[src/rtl/updown_sweep_ctrl_if.sv]
// Start/busy/done handshake and counter outputs of updown_sweep_ctrl.
// The pause signal exists only when SWEEP_PAUSE_EN is defined.
interface updown_sweep_ctrl_if #(
  parameter int WIDTH    = 3,
  parameter int SWEEPS_W = 4
);
  logic                start;
  logic [WIDTH-1:0]    lo;
  logic [WIDTH-1:0]    hi;
  logic [SWEEPS_W-1:0] n_sweeps;
`ifdef SWEEP_PAUSE_EN
  logic                pause;
`endif
  logic [WIDTH-1:0]    count;
  logic                mode;
  logic                busy;
  logic                done;
  logic                err;
  logic [SWEEPS_W-1:0] sweeps_left;

`ifdef SWEEP_PAUSE_EN
  modport master (
    output start, lo, hi, n_sweeps, pause,
    input  count, mode, busy, done, err, sweeps_left
  );
  modport slave (
    input  start, lo, hi, n_sweeps, pause,
    output count, mode, busy, done, err, sweeps_left
  );
`else
  modport master (
    output start, lo, hi, n_sweeps,
    input  count, mode, busy, done, err, sweeps_left
  );
  modport slave (
    input  start, lo, hi, n_sweeps,
    output count, mode, busy, done, err, sweeps_left
  );
`endif
endinterface

[src/rtl/updown_sweep_ctrl.sv]
// Triangular sweep sequencer: counts lo..hi..lo for n round trips per start.
// Optional freeze input is enabled by defining SWEEP_PAUSE_EN.
module updown_sweep_ctrl #(
  parameter int WIDTH    = 3,
  parameter int SWEEPS_W = 4
) (
  input  logic               clk,
  input  logic               rst,
  updown_sweep_ctrl_if.slave bus
);

  typedef enum logic [1:0] {
    IDLE = 2'd0,
    UP   = 2'd1,
    DOWN = 2'd2
  } state_t;

  localparam logic [WIDTH-1:0]    ONE_W = {{(WIDTH-1){1'b0}}, 1'b1};
  localparam logic [SWEEPS_W-1:0] ONE_S = {{(SWEEPS_W-1){1'b0}}, 1'b1};

  state_t              state_r, state_nxt_s;
  logic [WIDTH-1:0]    count_r, count_nxt_s;
  logic [WIDTH-1:0]    lo_r, lo_nxt_s, hi_r, hi_nxt_s;
  logic [SWEEPS_W-1:0] sweeps_r, sweeps_nxt_s;
  logic                done_r, done_nxt_s, err_r, err_nxt_s;
  logic                req_ok_s, accept_s, reject_s, hold_s, at_hi_s, at_lo_s, last_s;

  assign req_ok_s = (bus.lo < bus.hi) && (bus.n_sweeps != {SWEEPS_W{1'b0}});
  assign accept_s = (state_r == IDLE) && bus.start && req_ok_s;
  assign reject_s = (state_r == IDLE) && bus.start && !req_ok_s;
  assign at_hi_s  = (count_r == hi_r);
  assign at_lo_s  = (count_r == lo_r);
  assign last_s   = (sweeps_r == ONE_S);
`ifdef SWEEP_PAUSE_EN
  // Freeze only matters while a job runs; IDLE ignores it.
  assign hold_s   = bus.pause && (state_r != IDLE);
`else
  assign hold_s   = 1'b0;
`endif

  // State and datapath registers with synchronous reset.
  always_ff @(posedge clk) begin
    if (rst) begin
      state_r  <= IDLE;
      count_r  <= {WIDTH{1'b0}};
      lo_r     <= {WIDTH{1'b0}};
      hi_r     <= {WIDTH{1'b0}};
      sweeps_r <= {SWEEPS_W{1'b0}};
      done_r   <= 1'b0;
      err_r    <= 1'b0;
    end else begin
      state_r  <= state_nxt_s;
      count_r  <= count_nxt_s;
      lo_r     <= lo_nxt_s;
      hi_r     <= hi_nxt_s;
      sweeps_r <= sweeps_nxt_s;
      done_r   <= done_nxt_s;
      err_r    <= err_nxt_s;
    end
  end

  // Next-state selection.
  always_comb begin
    state_nxt_s = state_r;
    case (state_r)
      IDLE:    if (accept_s) state_nxt_s = UP; else state_nxt_s = IDLE;
      UP:      if (!hold_s && at_hi_s) state_nxt_s = DOWN; else state_nxt_s = UP;
      DOWN: begin
        if (hold_s || !at_lo_s) state_nxt_s = DOWN;
        else if (last_s)        state_nxt_s = IDLE;
        else                    state_nxt_s = UP;
      end
      default: state_nxt_s = IDLE;
    endcase
  end

  // Next values of count, sweep counter, bound latches and pulses.
  always_comb begin
    count_nxt_s  = count_r;
    sweeps_nxt_s = sweeps_r;
    lo_nxt_s     = lo_r;
    hi_nxt_s     = hi_r;
    done_nxt_s   = 1'b0;
    err_nxt_s    = 1'b0;
    case (state_r)
      IDLE: begin
        if (accept_s) begin
          count_nxt_s  = bus.lo;
          sweeps_nxt_s = bus.n_sweeps;
          lo_nxt_s     = bus.lo;
          hi_nxt_s     = bus.hi;
        end else if (reject_s) begin
          err_nxt_s    = 1'b1;
        end else begin
          count_nxt_s  = count_r;
        end
      end
      UP: begin
        if (hold_s)       count_nxt_s = count_r;
        else if (at_hi_s) count_nxt_s = hi_r - ONE_W;
        else              count_nxt_s = count_r + ONE_W;
      end
      DOWN: begin
        if (hold_s) begin
          count_nxt_s  = count_r;
        end else if (!at_lo_s) begin
          count_nxt_s  = count_r - ONE_W;
        end else if (last_s) begin
          sweeps_nxt_s = {SWEEPS_W{1'b0}};
          done_nxt_s   = 1'b1;
        end else begin
          sweeps_nxt_s = sweeps_r - ONE_S;
          count_nxt_s  = lo_r + ONE_W;
        end
      end
      default: begin
        count_nxt_s  = {WIDTH{1'b0}};
        sweeps_nxt_s = {SWEEPS_W{1'b0}};
      end
    endcase
  end

  assign bus.count       = count_r;
  assign bus.mode        = (state_r == DOWN);
  assign bus.busy        = (state_r != IDLE);
  assign bus.done        = done_r;
  assign bus.err         = err_r;
  assign bus.sweeps_left = sweeps_r;

endmodule

[src/flat_wrapper.sv]
// flat-port wrapper written by rule: the top's interface ports become plain ports
module updown_sweep_ctrl_flat 
#(
  parameter int WIDTH    = 3,
  parameter int SWEEPS_W = 4
)
  (clk, rst, bus_start, bus_lo, bus_hi, bus_n_sweeps, bus_count, bus_mode, bus_busy, bus_done, bus_err, bus_sweeps_left);
  updown_sweep_ctrl_if #(.WIDTH(WIDTH), .SWEEPS_W(SWEEPS_W)) bus_i ();
  input  logic clk;
  input  logic rst;
  input wire logic [$bits(bus_i.start)-1:0] bus_start;
  input wire logic [$bits(bus_i.lo)-1:0] bus_lo;
  input wire logic [$bits(bus_i.hi)-1:0] bus_hi;
  input wire logic [$bits(bus_i.n_sweeps)-1:0] bus_n_sweeps;
  output wire logic [$bits(bus_i.count)-1:0] bus_count;
  output wire logic [$bits(bus_i.mode)-1:0] bus_mode;
  output wire logic [$bits(bus_i.busy)-1:0] bus_busy;
  output wire logic [$bits(bus_i.done)-1:0] bus_done;
  output wire logic [$bits(bus_i.err)-1:0] bus_err;
  output wire logic [$bits(bus_i.sweeps_left)-1:0] bus_sweeps_left;
  assign bus_i.start = bus_start;
  assign bus_i.lo = bus_lo;
  assign bus_i.hi = bus_hi;
  assign bus_i.n_sweeps = bus_n_sweeps;
  assign bus_count = bus_i.count;
  assign bus_mode = bus_i.mode;
  assign bus_busy = bus_i.busy;
  assign bus_done = bus_i.done;
  assign bus_err = bus_i.err;
  assign bus_sweeps_left = bus_i.sweeps_left;
  updown_sweep_ctrl #(.WIDTH(WIDTH), .SWEEPS_W(SWEEPS_W)) u_core (.clk(clk), .rst(rst), .bus(bus_i));
endmodule
[config.mk]
export PLATFORM = ihp-sg13g2
export DESIGN_NAME = updown_sweep_ctrl_flat
export DESIGN_NICKNAME = d
export VERILOG_FILES = /design/src/rtl/updown_sweep_ctrl_if.sv /design/src/rtl/updown_sweep_ctrl.sv /design/src/flat_wrapper.sv
export SDC_FILE = /design/constraint.sdc
export NUM_CORES = 1
export LEC_CHECK = 0
export BUFFER_PORTS_ARGS = -buffer_cell sg13g2_buf_2
export CORE_MARGIN = 20
export CORE_UTILIZATION = 35
export DETAILED_ROUTE_END_ITERATION = 8
export PLACE_DENSITY = 0.53
export SLEW_MARGIN = 10
export SYNTH_ARGS = -nofsm -noshare
export SYNTH_HDL_FRONTEND = slang
export SYNTH_SLANG_ARGS = --single-unit
[constraint.sdc]
create_clock -name clk -period 2.66 [get_ports clk]
set_input_delay 0.532 -clock clk [delete_from_list [all_inputs] [get_ports clk]]
set_output_delay 0.532 -clock clk [all_outputs]
set_load 0.01 [all_outputs]
* Word-level counts from Yosys, hierarchy flattened *
Index checks and enable logic that the tools add are counted.

operators by class
  reduce and logical (&&, ||, !) cells = 13
  bitwise operators = 4
  shifts and indexed selects = 0
  divide/modulo/power cells = 0
  mux-type cells = 16
  $mul = 0
  $lt $le $gt $ge = 1
  add/sub/neg operators = 5
  eq/ne operators = 8

operator list
  cell                   count
  $mux W3                4
  $mux W4                3
  $pmux W4 S3            1
  $pmux W3 S3            1
  $add A3 B1 Y3 const B  2
  $eq A3 B3 Y1           2
  $pmux W2 S3            1
  $reduce_or A3 Y1       2
  $sub A3 B1 Y3 const B  2
  $eq A4 B1 Y1 const B   1
  $logic_and A1 B1 Y1    4
  $mux W1                4
  $mux W2                2
  $ne A2 B1 Y1 const B   2
  $not A1 Y1             4
  $reduce_and A2 Y1      2
  $reduce_bool A4 Y1     1
  $sub A4 B1 Y4 const B  1
  $lt A3 B3 Y1           1
  $ne A3 B3 Y1 const B   1
  $reduce_and A3 Y1      1
  $eq A2 B1 Y1 const B   1
  $eq A2 B2 Y1 const B   1
  $logic_not A2 Y1       1
  other kinds (2)        2

storage, ports and cells
  bits in latches = 0
  input port bits = 13
  ROM bits = 0
  memory bits (writable) = 0
  register bits after elaboration = 17
  output and inout port bits = 11
  memories = 0
  logic and storage cells = 54

* Depth between registers and ports, before layout *
Gate-level depths: netlist of run 1.

  depth after elaboration = 5
  gate-level depth with buffers = 8
  mapped depth without buffers = 6

* Worst setup path before layout of run 1 *
Ideal clock, no wire load.

  path type = input -> register
  from = in bus_hi[1]
  to = reg u_core.hi_r[0]
  cell stages on the path = 7
  buffers on the path = 1
  setup slack = 1287 ps
  required time = 2543 ps
  arrival = 1256 ps
  setup time = 117 ps
  cell sequence = nor2b_1 o21ai_1 a21oi_1 and2_1 buf_2 mux2_1 and2_1

between the ends
  cells in the longest elaborated chain, start to end = 4

ends and longest elaborated chain
  element                      RTL line                 text
  start: declaration           flat_wrapper.sv:13       input wire logic [$bits(bus_i.hi)-1:0] bus_hi;
  $lt A3 B3 Y1                 updown_sweep_ctrl.sv:28  assign req_ok_s = (bus.lo < bus.hi) && (bus.n_sweeps != {SWEEPS_W{1'b0}});
  $logic_and A1 B1 Y1          updown_sweep_ctrl.sv:28
  $logic_and A1 B1 Y1          updown_sweep_ctrl.sv:29  assign accept_s = (state_r == IDLE) && bus.start && req_ok_s;
  $reduce_and A2 Y1 (no line)  -
  end signal: assignment       updown_sweep_ctrl.sv:47  hi_r <= {WIDTH{1'b0}};
  end signal: assignment       updown_sweep_ctrl.sv:55  hi_r <= hi_nxt_s;
  end: declaration             updown_sweep_ctrl.sv:23  logic [WIDTH-1:0] lo_r, lo_nxt_s, hi_r, hi_nxt_s;

Every way passes these cells.
A chain may end at the register's enable or synchronous reset.

* Worst setup path after layout of run 1 *
  from = in bus_n_sweeps[2]
  to = reg u_core.sweeps_r[3] (netlist: u_core.bus.sweeps_left[3])

between the ends
  cells in the longest elaborated chain, start to end = 5

ends and longest elaborated chain
  element                      RTL line                 text
  start: declaration           flat_wrapper.sv:14       input wire logic [$bits(bus_i.n_sweeps)-1:0] bus_n_sweeps;
  $reduce_bool A4 Y1           updown_sweep_ctrl.sv:28
  $logic_and A1 B1 Y1          updown_sweep_ctrl.sv:28
  $logic_and A1 B1 Y1          updown_sweep_ctrl.sv:29
  $ne A2 B1 Y1 (no line)       -
  $reduce_and A3 Y1 (no line)  -
  end signal: assignment       updown_sweep_ctrl.sv:48  sweeps_r <= {SWEEPS_W{1'b0}};
  end signal: assignment       updown_sweep_ctrl.sv:56  sweeps_r <= sweeps_nxt_s;
  end: declaration             updown_sweep_ctrl.sv:24  logic [SWEEPS_W-1:0] sweeps_r, sweeps_nxt_s;

Every way passes these cells.

==> flow_summary_export.csv, run 1 <==
group,metric,value,unit
cells_and_area,regArea,833,µm²
drt,post_drt_wl_per_cell,23.6,µm
sta,skew,0.00657,ns
setup_path,arrival,1.59,ns
clock_tree,post-cts-setup-buffers,0,
placement,portBuffers,23,
sta,setup_tns,0,ns
cells_and_area,synthToLayoutAreaGrowth,16.1,%
drt,ant_nets,0,
setup_path,start_kind,"primary input",
setup_path,max_stage_delay,0.29,ns
cells_and_area,design_area,0.00259,mm²
cells_and_area,drive_above_1_share,15.5,%
sta,fmax,0.658,GHz
clock_tree,htreeDepth,2,
drt,wl_metal2,2410,µm
cells_and_area,nFillCells,407,
global_route,grt_pass1_vias,1227,
cells_and_area,layout_common_cells,"23 x buf_2, 17 x dfrbpq_1, 17 x tiehi",
clock_tree,cts_hold_buf,0,
logic_synthesis,ys_seq_elements,17,
drt,drt-vias-per-instance,5.74,
logic_synthesis,yosysSeqAreaShare,37.3,%
setup_path,worst_path_dominant_cell_family,"simple AND/OR/NAND/NOR gates",
floorplanning,start_util,37.2,%
sta,tightest_slew,0.325,ns
clock_tree,cts_buffers,5,
clock_tree,cts.path.max_buffers,2,
sta,drv_fanout,0,
cells_and_area,final_common_cell,"buf_2",
power_and_ir_drop,vdd_drop_max,2.12,mV
setup_path,cp_num_cells,7,
floorplanning,dieArea,0.0144,mm²
power_and_ir_drop,power_leakage,216,nW
setup_path,critical_path.slowest_cell,"a22oi_1",
logic_synthesis,ys_types,31,
logic_synthesis,synth_ff_type,"dfrbpq_1",
logic_synthesis,ys_warn_count,1,
power_and_ir_drop,p_per_area,272,mW/mm²
setup_path,required,2.73,ns
sta,hold_viol,0,
drt,wl,4720,µm
drt,wl_metal3,2240,µm
floorplanning,tap_cells,0,
global_route,grt_max_degree,9,
floorplanning,die_y,120,µm
setup_path,critPathKind,"in -> reg",
setup_path,path_max_fanout,7,
floorplanning,coreArea,0.00599,mm²
global_route,grt_overflow,0,
drt,num_vias,1148,
placement,placed_area,0.00250,mm²
cells_and_area,fin_util,43.2,%
setup_path,endpoint_kind,"register",
sta,rsz0062_at_grt,"no",
drt,drc,0,
setup_path,cp_num_buf_inv,1,
min_path,hold-path-cell-count,2,
global_route,antenna_found_initial,0,
run,cap_violations,0,
sta,period_share,57.2,%
clock_tree,root_buffer,"buf_4",
min_path,hold_path_class,"reg -> reg",
drt,dr.pass1.iters,4,
sta,layout_min_cycle_time,1.52,ns
global_route,grt_usage,4.85,%
cells_and_area,multi_input_area,0.00123,mm²
drt,drt_iter0_markers,70,
clock_tree,clk_pin_slew_worst_paths,0.04,ns
floorplanning,die_x,120,µm
sta,fin_hold_ws,0.361,ns
placement,dpl.hpwl,3730,µm
sta,setup_viol,0,
setup_path,crit_chain,"buf_2, nor4_1, or2_1, a21oi_1, a22oi_1, mux2_1, nor2_2",
clock_tree,insertion_delay,0.19,ns
floorplanning,rows,20,
global_route,grt_first_pass_wirelength,7620,µm
status,outcome,"finished clean",
setup_path,r2r_cells,7,
logic_synthesis,synth.cell_area,0.00223,mm²
clock_tree,clock_sinks,17,
cells_and_area,layout.nets,212,
drt,dr_wl_metal4,70,µm
placement,gp_congestion,0.483,
floorplanning,pin_count,24,
logic_synthesis,syn_area_per_cell,14.4,µm²
cells_and_area,insertedDiodeCount,0,
power_and_ir_drop,total_power,0.000705,W
clock_tree,post_cts_resized,0,
sta,max_slew_margin,87.0,%
logic_synthesis,syn_inst,155,
clock_tree,cts_tree,"done",
sta,drv_slew,0,
==> stage by stage <==
stage / std cells / worst slack [ns]
after floorplan: 171 / 1.29
after global placement: 192 / 0.983
after detailed placement: 192 / 0.946
after CTS: 200 / 1.14
after global routing: 200 / 1.04
final: 200 / 1.14
==> worst reg2reg max path, stage by stage, from the launching register on <==
cell,delay (ns)
dfrbpq_1,0.26
buf_1,0.22
xnor2_1,0.11
and3_2,0.14
or2_1,0.11
a22oi_1,0.27
mux2_1,0.24
nor2_2,0.05
==> state kept, by name (all words and copies together) (netlist names) <==
name,count
u_core.bus.count,3
u_core.bus.done,1
u_core.bus.err,1
u_core.bus.sweeps_left,4
u_core.hi_r,3
u_core.lo_r,3
u_core.state_r,2
==> final timing paths <==
kind / from / endpoint / slack [ns]
max: bus_n_sweeps[2] / u_core.bus.sweeps_left[3]$_SDFFE_PP0P_ / 1.14
min: u_core.bus.sweeps_left[1]$_SDFFE_PP0P_ / u_core.bus.sweeps_left[1]$_SDFFE_PP0P_ / 0.36
max reg2reg: u_core.bus.count[1]$_SDFFE_PP0P_ / u_core.bus.sweeps_left[3]$_SDFFE_PP0P_ / 1.15
min reg2reg: u_core.bus.sweeps_left[1]$_SDFFE_PP0P_ / u_core.bus.sweeps_left[1]$_SDFFE_PP0P_ / 0.36
==> cells in the mapped netlist, types with 2 or more instances <==
library cell / count / area, µm²
buf_1: 2 / 14.5
nand2_1: 8 / 58.1
nor2_1: 12 / 87.1
a21o_1: 2 / 25.4
xnor2_1: 7 / 102
a22oi_1: 3 / 32.5
and2_1: 8 / 72.6
nor4_1: 4 / 43.5
buf_4: 3 / 43.5
nand4_1: 3 / 32.7
o21ai_1: 13 / 118
nor3_1: 9 / 81.6
dfrbpq_1: 17 / 833
mux2_1: 7 / 127
inv_1: 10 / 54.4
and3_1: 4 / 50.8
or3_1: 2 / 25.4
a21oi_1: 13 / 118
a221oi_1: 3 / 43.5
nand2b_1: 3 / 27.2
nor2b_1: 7 / 63.5
xor2_1: 3 / 43.5
nand3_1: 3 / 27.2
or2_1: 2 / 18.1
==> logic make-up after synthesis <==
family | after synthesis | synth area share, %
flops | 17 | 37.3
mux | 7 | 5.70
compound gates | 34 | 15.1
simple gates | 68 | 28.0
buf+inv | 18 | 7.00
xor+xnor | 10 | 6.51
other cells | 1 | 0.325
==> routing by layer <==
metal	GRT usage, %	share of wire [%]	up-vias
Metal5	0	0	-
Metal4	0	1.5	0
Metal3	8.17	47	13
Metal2	11.7	51	513
Metal1	-	-	622
==> where the power goes <==
part	internal [W]	switching, W
Clock	0.0000725	0.0000658
Combinational	0.0000769	0.0000951
Sequential	0.000374	0.0000201
Total	0.000523	0.000181
==> cell type report <==
| class | instances | area share [%] |
|---|---|---|
| Inverter | 11 | 2.52 |
| Tie cell | 17 | 4.77 |
| Timing Repair Buffer | 28 | 9.46 |
| Sequential cell | 17 | 32.2 |
| Multi-Input combinational cell | 119 | 47.7 |
| Clock inverter | 3 | 0.631 |
| Clock buffer | 5 | 2.80 |
Power figures use the tool's default switching activity.
==> run 2, diff against run 1 <==
--- a/config.mk
+++ b/config.mk
@@ -9,7 +9,7 @@
 export CORE_MARGIN = 20
 export CORE_UTILIZATION = 35
 export DETAILED_ROUTE_END_ITERATION = 8
-export PLACE_DENSITY = 0.53
+export PLACE_DENSITY = 0.55
 export SLEW_MARGIN = 10
 export SYNTH_ARGS = -nofsm -noshare
 export SYNTH_HDL_FRONTEND = slang
==> constraint.sdc (replaced) <==
create_clock -name clk -period 1.3 [get_ports clk]
set_input_delay 0.26 -clock clk [delete_from_list [all_inputs] [get_ports clk]]
set_output_delay 0.26 -clock clk [all_outputs]
set_load 0.01 [all_outputs]
==> run 2 against run 1 <==
Worst setup slack got worse by 1.0 ns. Count of clock-buffer cells in the layout did not move. Via count rose by 4.2%. Cell count rose by 7.0%. Sequential power rose by 100%. Clock skew fell by 0.0012 ns. Wire length rose by 1.3%. Final area rose by 4.8%. Combinational power rose by 130%. Register-to-register slack got worse by 1.0 ns. Utilization rose by 2.1 points. Critical endpoint is now bus_mode.
==> flow_summary_export.csv, run 2 (synthesized netlist as in run 1, its figures left out) <==
group,metric,value,unit
status,outcome,"finished clean",
power_and_ir_drop,clkPwrFrac,18.9,%
sta,tightest_slew,0.214,ns
setup_path,critical_path.slowest_cell,"dfrbpq_1",
drt,drc,0,
setup_path,crit_chain,"inv_4, nand2_1, buf_1, inv_1, buf_2",
placement,post-place-ws,0.0150,ns
global_route,grt_first_pass_wirelength,7710,µm
sta,setup_tns,0,ns
power_and_ir_drop,power_leakage,213,nW
floorplanning,start_util,37.2,%
floorplanning,die_x,120,µm
power_and_ir_drop,power.internal,0.00110,W
cells_and_area,drive_above_1_share,16.4,%
global_route,grt_overflow,0,
power_and_ir_drop,p_per_area,542,mW/mm²
cells_and_area,layout.nets,226,
clock_tree,clk_pin_slew_worst_paths,0.04,ns
drt,post_drt_wl_per_cell,22.3,µm
sta,max_slew_margin,91.5,%
global_route,busiest_layer,"Metal2",
drt,dr.pass1.iters,4,
drt,wl,4770,µm
drt,num_vias,1196,
setup_path,critPathKind,"reg -> out",
setup_path,path_max_fanout,8,
power_and_ir_drop,swShare,25.3,%
global_route,antenna_found_initial,0,
clock_tree,cts_hold_buf,0,
sta,setup_viol,0,
global_route,grt_usage,4.90,%
setup_path,required,1.04,ns
floorplanning,pin_count,24,
cells_and_area,fin_util,45.3,%
clock_tree,htreeDepth,2,
placement,dpl.hpwl,3880,µm
sta,rsz0062_at_grt,"no",
sta,skew,0.00536,ns
power_and_ir_drop,total_power,0.00147,W
drt,drt_iter0_markers,70,
power_and_ir_drop,vdd_drop_max,3.64,mV
cells_and_area,largest_reg_flops,4,
cells_and_area,final_common_cell,"buf_2",
clock_tree,insertion_delay,0.19,ns
cells_and_area,synthToLayoutAreaGrowth,21.6,%
sta,worst_slack,0.114,ns
setup_path,max_stage_delay,0.25,ns
drt,wl_metal3,2160,µm
power_and_ir_drop,comb_power_share,27.2,%
placement,portBuffers,23,
sta,hold_viol,0,
cells_and_area,instances_no_fill,214,
clock_tree,clock_sinks,17,
power_and_ir_drop,p_seq_share,54.0,%
sta,drv_slew,0,
placement,dp_cells,206,
sta,layout_min_cycle_time,1.19,ns
run,cap_violations,0,
clock_tree,cts_buffers,5,
global_route,grt_max_degree,9,
drt,drt-vias-per-instance,5.59,
setup_path,endpoint_kind,"primary output",
placement,gp_congestion,0.473,
floorplanning,dieArea,0.0144,mm²
drt,dr_wl_metal4,75,µm
min_path,hold_path_class,"in -> reg",
cells_and_area,insertedDiodeCount,0,
setup_path,start_kind,"register",
global_route,gr-usage-metal2,11.8,%
power_and_ir_drop,switchingPower,0.000372,W
clock_tree,root_buffer,"buf_4",
floorplanning,tap_cells,0,
global_route,metal4_usage,0,%
drt,wl_metal2,2540,µm
drt,ant_nets,0,
global_route,grt_pass1_vias,1282,
floorplanning,die_y,120,µm
cells_and_area,layout_common_cells,"26 x buf_2, 17 x dfrbpq_1, 17 x tiehi",
sta,drv_fanout,0,
clock_tree,cts.path.max_buffers,2,
floorplanning,rows,20,
clock_tree,cts_tree,"done",
global_route,grt_use_metal3,8.22,%
floorplanning,coreArea,0.00599,mm²
setup_path,arrival,0.93,ns
sta,period_share,91.2,%
sta,fmax,0.843,GHz
## run 2: cell types whose count changed in the layout (fill, tap and decap cells not counted), sizes merged
| cell | previous run | this run |
|---|---|---|
| buf | 33 | 47 |
## run 2: cell type report
class | instances | area [µm²]
clock buffer | 5 | 72.6
clock inverter | 3 | 16.3
fill | 391 | 3270
inverter | 11 | 65.3
multi-input combinational | 119 | 1230
sequential | 17 | 833
tie | 17 | 123
timing repair buffer | 42 | 368
## run 2: worst max-delay path: cells and delay by family, from the launching register on
| family | cells | cell delay, ns |
|---|---|---|
| buf+inv | 4 | 0.42 |
| flops | 1 | 0.25 |
| simple gates | 1 | 0.07 |
## run 2: per-stage QoR
stage               hold WS (ns)  cell area [µm²]
floorplan                  0.337             2350
global placement           0.346             2620
detailed placement         0.353             2620
global route               0.248             2710
CTS                        0.251             2710
finish                     0.256             2710
## run 2: timing repair
action	4_1_cts	5_1_grt
resized for setup	0	1
setup endpoints to repair	0	1
setup buffers	0	0
## run 2: worst paths after layout
path	from	endpoint	slack, ns	cells past startpoint
setup reg to reg	u_core.bus.count[1]$_SDFFE_PP0P_	u_core.bus.count[1]$_SDFFE_PP0P_	0.12	7
hold / removal	rst	u_core.bus.sweeps_left[2]$_SDFFE_PP0P_	0.26	2
hold reg to reg	u_core.bus.sweeps_left[2]$_SDFFE_PP0P_	u_core.bus.sweeps_left[2]$_SDFFE_PP0P_	0.36	2
setup / recovery	u_core.state_r[0]$_SDFF_PP0_	bus_mode	0.11	5
## run 2: power groups by stage
stage	Clock, W	Sequential (W)	Combinational, W
after floorplan	0	0.000807	0.000264
after global placement	0	0.000801	0.000393
after detailed placement	0	0.000803	0.000395
after CTS	0.000287	0.000794	0.000397
after global routing	0.000311	0.000798	0.000443
final	0.000278	0.000794	0.000400
## run 2: per-layer routing
metal | part of all wire [%] | up-vias
Metal4 | 1.6 | 0
Metal5 | 0 | -
Metal3 | 45 | 19
Metal2 | 53 | 528
Metal1 | - | 649
